## src/rtl/memoria_dados_param.sv

```systemverilog
// memoria_dados_param: parametrised single-port data memory with clear sweep, 1/2-cycle read latency and range error.
module memoria_dados_param #(
    parameter int LARGURA_DADO     = 8,
    parameter int LARGURA_END      = 8,
    parameter int PROFUNDIDADE     = 256,
    parameter int LATENCIA_LEITURA = 1
) (
    input  logic                    clk,
    input  logic                    reset,
    input  logic [LARGURA_END-1:0]  endereco,
    input  logic [LARGURA_DADO-1:0] dado,
    input  logic                    EscrMemo,
    input  logic                    LerMemo,
    output logic [LARGURA_DADO-1:0] dadoLido,
    output logic                    valido,
    output logic                    erro,
    output logic                    ocupado
);
    localparam int AW = PROFUNDIDADE > 1 ? $clog2(PROFUNDIDADE) : 1;
    localparam logic LIMPA  = 1'b0;
    localparam logic OCIOSO = 1'b1;
    localparam logic [LARGURA_END:0] PROF = (LARGURA_END+1)'(PROFUNDIDADE);
    localparam logic [LARGURA_END:0] FIM  = (LARGURA_END+1)'(PROFUNDIDADE - 1);

    logic                    r_estado;
    logic [LARGURA_END:0]    r_ptr;
    logic [LARGURA_DADO-1:0] r_mem [PROFUNDIDADE];

    logic                    w_ocioso, w_faixa, w_escr, w_ler, w_erro_l, w_erro_e;
    logic [AW-1:0]           w_idx;
    logic [LARGURA_DADO-1:0] w_dado_lido, w_d;
    logic                    w_v, w_e;

    assign ocupado     = r_estado == LIMPA;
    assign w_ocioso    = r_estado == OCIOSO;
    assign w_faixa     = {1'b0, endereco} < PROF;
    assign w_idx       = AW'(endereco);
    assign w_escr      = w_ocioso & EscrMemo & w_faixa;
    assign w_ler       = w_ocioso & LerMemo;
    // Write-first: a simultaneous write forwards its data to the read.
    assign w_dado_lido = !w_faixa ? '0 : EscrMemo ? dado : r_mem[w_idx];
    assign w_erro_l    = w_ler & !w_faixa;
    // A write-only error; a combined request reports once, with the read.
    assign w_erro_e    = w_ocioso & EscrMemo & !LerMemo & !w_faixa;

    always_ff @(posedge clk) begin
        if (reset) begin
            r_estado <= LIMPA;
            r_ptr    <= '0;
        end else if (!w_ocioso) begin
            r_ptr <= r_ptr + 1'b1;
            if (r_ptr == FIM)
                r_estado <= OCIOSO;
        end
    end

    always_ff @(posedge clk) begin
        if (!reset) begin
            if (!w_ocioso)
                r_mem[AW'(r_ptr)] <= '0;
            else if (w_escr)
                r_mem[w_idx] <= dado;
        end
    end

    generate
        if (LATENCIA_LEITURA == 2) begin : g_lat2
            logic                    r_v1, r_e1;
            logic [LARGURA_DADO-1:0] r_d1;
            always_ff @(posedge clk) begin
                if (reset) begin
                    r_v1 <= 1'b0;
                    r_e1 <= 1'b0;
                    r_d1 <= '0;
                end else begin
                    r_v1 <= w_ler;
                    r_e1 <= w_erro_l;
                    r_d1 <= w_dado_lido;
                end
            end
            assign w_v = r_v1;
            assign w_d = r_d1;
            assign w_e = r_e1 | w_erro_e;
        end else begin : g_lat1
            assign w_v = w_ler;
            assign w_d = w_dado_lido;
            assign w_e = w_erro_l | w_erro_e;
        end
    endgenerate

    always_ff @(posedge clk) begin
        if (reset) begin
            dadoLido <= '0;
            valido   <= 1'b0;
            erro     <= 1'b0;
        end else begin
            valido <= w_v;
            erro   <= w_e;
            if (w_v)
                dadoLido <= w_d;
        end
    end
endmodule

```

## config.mk

```make
export PLATFORM = asap7
export DESIGN_NAME = memoria_dados_param
export DESIGN_NICKNAME = d
export VERILOG_FILES = /design/src/rtl/memoria_dados_param.sv
export SDC_FILE = /design/constraint.sdc
export NUM_CORES = 2
export LEC_CHECK = 0
export ABC_AREA = 1
export BUFFER_PORTS_ARGS = -buffer_cell BUFx3_ASAP7_75t_R
export CORE_ASPECT_RATIO = 1.4
export CORE_MARGIN = 1
export CORE_UTILIZATION = 60
export CORNER = BC
export CTS_BUF_LIST = BUFx4_ASAP7_75t_R BUFx8_ASAP7_75t_R BUFx16f_ASAP7_75t_R
export DETAILED_ROUTE_END_ITERATION = 12
export GPL_TIMING_DRIVEN = 0
export HOLD_SLACK_MARGIN = 15.0
export PLACE_DENSITY = 0.76
export SETUP_SLACK_MARGIN = 10.0
export SYNTH_ARGS = -nofsm -noshare
export SYNTH_HDL_FRONTEND = slang
export SYNTH_SLANG_ARGS = --single-unit
```

## constraint.sdc

```tcl
# times in ps, capacitances in fF
create_clock -name clk -period 654 [get_ports clk]
set_input_delay 130.8 -clock clk [delete_from_list [all_inputs] [get_ports clk]]
set_output_delay 130.8 -clock clk [all_outputs]
set_load 5 [all_outputs]
```

# --- Word level (Yosys, flattened, before mapping) ---
# Memories as Yosys holds them, arrays and structs flattened. A register that Yosys moved wholly into a read port is not among the register bits.
# Index checks and enable logic that the tools add are counted.
word_totals:
  register_bits: 11
  ram_bits: 2048
  in_bits: 20
  out_inout_bits: 11
  wordCells: 22
  n_memories: 1
classes:
  addsub: 1
  n_eq_ne: 1
  mux: 12
  bitwise_logic: 3
  n_reduce_logical: 1
mem_list:
  columns: ["memory", "depth", "width", "rd", "rd_ports_with_merged_regs", "wr", "line_no", "source"]
  rows:
  - ["r_mem", 256, 8, 1, 1, 1, "27", "logic [LARGURA_DADO-1:0] r_mem [PROFUNDIDADE];"]
op_table:
  columns: ["op", "count"]
  rows:
  - ["8-bit 2-to-1 mux", 2]
  - ["1-bit 2-to-1 mux", 10]
  - ["9-bit by 1-bit adder with 9-bit output (second input constant)", 1]
  - ["9-bit by 8-bit == test with 1-bit output (second input constant)", 1]
  - ["8-bit OR reduction", 1]
  - ["1-bit bitwise AND", 2]
  - ["1-bit NOT", 1]

# --- Logic depth before layout (Yosys ltp) ---
depth:
  word_depth: 7
  mapped_depth: 15

# --- Least setup slack after synthesis ---
# No wires, ideal clock.
synth_timing:
  kind: "input to register"
  from: "input reset"
  to: "memory r_mem[198][5]"
  arrival_time_ps: 381.3
  path_slack_ps: 257.7
  path_stages: 13
  path_cell_list: "BUFx6f > NOR2x2 > NAND2x2 > INVx3 > OA21x2 > AOI21x1 > NOR2x2 > NAND2x2 > BUFx12f > NOR2x2 > BUFx6f > NOR2x1 > AO21x2"
synth_via:
  elab_chain_cells: 4
  elab_cells_between_ends: 8
  cone_classes: "7 x mux; 1 x reduce/logical"
synth_lines:
  columns: ["element", "line_no", "source"]
  rows:
  - ["start: declaration", "9", "input logic reset,"]
  - ["1-bit 2-to-1 mux", "58", "if (!reset) begin"]
  - ["1-bit 2-to-1 mux (implied by the code)", "62", "r_mem[w_idx] <= dado;"]
  - ["8-bit OR reduction (no line)", null, null]
  - ["8-bit 2-to-1 mux (no line) or 1-bit 2-to-1 mux (tied branches)", null, null]
  - ["end: declaration", "27", null]
# Parallel ways exist; a longest one is shown, timed or not.

# --- Final worst setup path ---
layout_timing:
  from: "register r_estado"
  to: "memory r_mem[239][5]"
layout_via:
  elab_chain_cells: 7
  elab_cells_between_ends: 12
  cone_classes: "10 x mux; 1 x bitwise; 1 x reduce/logical"
layout_lines:
  columns: ["element", "line_no", "source"]
  rows:
  - ["start: declaration", "25", "logic r_estado;"]
  - ["start signal: assignment", "48", "r_estado <= LIMPA;"]
  - ["start signal: assignment", "53", "r_estado <= OCIOSO;"]
  - ["1-bit bitwise AND", null, null]
  - ["1-bit 2-to-1 mux", "61", "else if (w_escr)"]
  - ["1-bit 2-to-1 mux", "59", "if (!w_ocioso)"]
  - ["1-bit 2-to-1 mux", "58", null]
  - ["1-bit 2-to-1 mux (implied by the code)", "62", null]
  - ["8-bit OR reduction (no line)", null, null]
  - ["8-bit 2-to-1 mux (no line) or 1-bit 2-to-1 mux (tied branches)", null, null]
# Parallel ways exist; a longest one is shown, timed or not.

==> summary.md <==
| Metric | Value |
|---|---|
| Cells after synthesis | about 12000 |
| # setup viols final | 0 |
| CP cell instances | NOR2x2 > NAND2x2 > INVx3 > OA21x2 > AOI21x1 > NOR2x2 > NAND2x2 > BUFx6f > NOR2x2 > BUFx3 > NOR2x1 > AO21x1 |
| GRT Util Overall | 31.6% |
| Final hold violations | 0 |
| Ant. Diodes | 0 |
| DRC | 0 |
| Critical-path maximum fanout | 10 |
| Final Wtd Congestion | 0.833 |
| Cell Int Power | 6.89 mW |
| Final Critical Period | approximately 450 ps |
| Largest area contributor in the netlist | DFFHQNx1 |
| Worst min-delay path category | reg -> reg |
| Number of global-route vias before repair | approximately 100k |
| Post-cts sizing count | 0 |
| Seq/Total Area, Yosys | 40.8% |
| Max-cap violations | 0 |
| Sequential share of power | approximately 50% |
| Clock-pin slew on the worst setup and hold paths | 18 ps |
| Required @ worst endpoint | between 700 and 800 ps |
| CP arrival | roughly 520 ps |
| Clock skew | roughly 17 ps |
| Yosys warnings | 1 |
| Via density | 10.5 |
| Routed wl M4 | roughly 15 mm |
| Seq cells post-synth | 2067 |
| Peak supply drop | between 0.004 and 0.005 V |
| Setup CP Type | reg -> reg |
| Max Freq | ~2200 MHz |
| Number of buffers created by CTS | 97 |
| Detailed Route WL | approximately 74 mm |
| # IOs | 31 |
| Setup Fix Bufs, Post-CTS | 0 |
| ANT nets after route | 0 |
| Commonest cells in the netlist | 2480 x AO21x1, 2070 x NOR2x1, 2067 x DFFHQNx1 |
| Clk sink count | 2067 |
| Most frequent cell after synthesis | AO21x1 |
| Worst hold slack | approximately 42 ps |
| DR WL/cell | 6.02 µm |
| Clock share of power | between 30 and 40% |
| Hpwl dp | 50.9 mm |
| H-tree depth | 3 |
| Psw | between 2 and 3 mW |
| CTS tree | done |
| Die extent in y | around 60 µm |
| Iter 0 DRT Violations | 3767 |
| Rows | between 200 and 250 |
| Final period util | 68.1% |
| Die area | approximately 2700 µm² |
| Worst Tran Pin Value | roughly 210 ps |
| Share of cells above drive strength 1 | 20.2% |
| Post-synth cell types | 35 |
| Top_reg_cell synth | DFFHQNx1 |
| Status | complete, no violations |
| Starting Density | between 60 and 70% |
| PD cells | around 6300 nW/µm² |
| Slew headroom | a little over a third |
| PortBufs | 21 |
| Slowest-stage cell, CP | DFFHQNx1 |
| Layout Nets | ~12000 |
| Core area | roughly 2500 µm² |
| Post-synth top area share | between 40% and 50% |
| Max Buffers Root-to-Sink | 3 |
| Syn avg cell area | 0.128 µm² |
| Slowest Stage Delay on Critical Path | around 60 ps |
| Fin Setup TNS | 0 ps |
| TritonRoute pass-1 iters | 9 |
| Total grt overflow | 0 |
| Root Buffer | BUFx16f |
| Synth async-reset ratio | 0% |
| Worst setup SP type | flop |
| WL M2 | approximately 16 mm |
| Hold buffers post-CTS | 0 |
| Die Width | roughly 44 µm |
| RSZ-0062 raised after global routing | false |
| Worst-Skew Late Latency | about 94 ps |
| P_leak | between 900 and 1000 nW |
| Vias | 129000 |
| Mapped cell area | approximately 1500 µm² |
| Logic pwr share | 12.7% |
| M3 WL | ~30 mm |
| Sw Share | 28.5% |
| Fin. max-slew vios | 0 |
| Post-Synthesis Net Count | approximately 12000 |
| Synth area leaders | DFFHQNx1 41%, AO21x1 15%, NOR2x1 12% |
| Largest net degree at the start of global routing | 28 |
| First-pass GRT wire length | slightly above 90 mm |
| Area growth from synthesis to layout | 4.19% |
| Most used cell, CP | NOR2x2 |
| CP Capture Type | flop |
path summary, 6_finish.rpt:
| kind | start | to | slack, ps | cells after the start |
|---|---|---|---|---|
| hold / removal | r_ptr[8] | r_ptr[8] | 42 | 1 |
| setup / recovery | r_estado | r_mem[239][5] | 209 | 12 |
| hold reg to reg | r_ptr[8] | r_ptr[8] | 42 | 1 |
| setup reg to reg | r_estado | r_mem[239][5] | 209 | 12 |
power groups by stage:
| stage | clock (mW) | sequential (mW) | combinational [mW] |
|---|---|---|---|
| finish | 3.60 | 4.82 | 1.22 |
| global route | 3.60 | 4.82 | 1.16 |
| CTS | 3.48 | 4.83 | 1.12 |
| detailed placement | 0 | 5.00 | 1.12 |
| global placement | 0 | 5.00 | 1.12 |
| floorplan | 0 | 5.00 | 0.729 |
cells by family (layout without fill, tap and decap cells):
logic type	after synthesis	after routing	share of synthesized area [%]
compound gates	4682	4682	31.6
simple gates	3283	3283	20.4
flops	2067	2067	40.8
buf+inv	1488	1686	7.23
other cells	1	1	0.00296
per-stage QoR:
| step | util, % | setup slack (ps) | instance area [µm²] | total power, mW | instances |
|---|---|---|---|---|---|
| final | 62.7 | 209 | 1540 | 9.64 | 12300 |
| after global routing | 62.7 | 219 | 1540 | 9.58 | 12300 |
| after CTS | 62.7 | 235 | 1540 | 9.44 | 12300 |
| after detailed placement | 60.9 | 157 | 1500 | 6.12 | 12100 |
| after global placement | 60.9 | 157 | 1500 | 6.12 | 12100 |
| after floorplan | - | 258 | 1480 | 5.73 | 11500 |
layout by cell type, fill, tap and decap left out, drive strengths merged:
cell and count:
OAI22 29, AND2 185, AOI221 1, NAND3 4, AO21 2535, DFFHQN 2067, OA22 22, INV 556
OA211 1, NOR2 2244, AOI21 843, NAND2 752, AND4 2, BUF 1124, CKINVDC 6, AND5 3
OR2 72, AOI211 21, TIELO 1, OA21 623, OAI21 607, AND3 21
per-layer routing:
layer / GRT usage (%) / up-vias / part of all wire [%]
M2: 52.2 / 67100 / 21
M3: 56.7 / 17100 / 41
M7: 3.48 / - / 1.5
M4: 20.9 / 5441 / 21
M6: 2.50 / 342 / 1.9
M1: - / 38200 / -
M5: 25.0 / 1170 / 14
registers in the layout, summed over array words and instances, names as in the netlist:
signal,cells
r_ptr,9
dadoLido,8
r_mem,2048
r_estado,1
valido,1
layout make-up:
class,instances,area (µm²)
Multi-Input combinational cell,7965,768
Sequential cell,2067,603
Timing Repair Buffer,21,1.84
Fill cell,12900,915
Clock inverter,43,5.16
Inverter,519,23.2
Clock buffer,134,39.1
Buffer,969,83.6
Tap cell,543,15.8
Tie cell,1,0.0437
critical path, delay by kind of cell, from the launching register on:
family	cells	cell delay, ps
buffers and inverters	3	77
flip-flops	1	60
AND/OR/NAND/NOR	6	173
AO/OA/AOI/OAI	3	65
No activity file was read; power rests on OpenSTA's default activity.
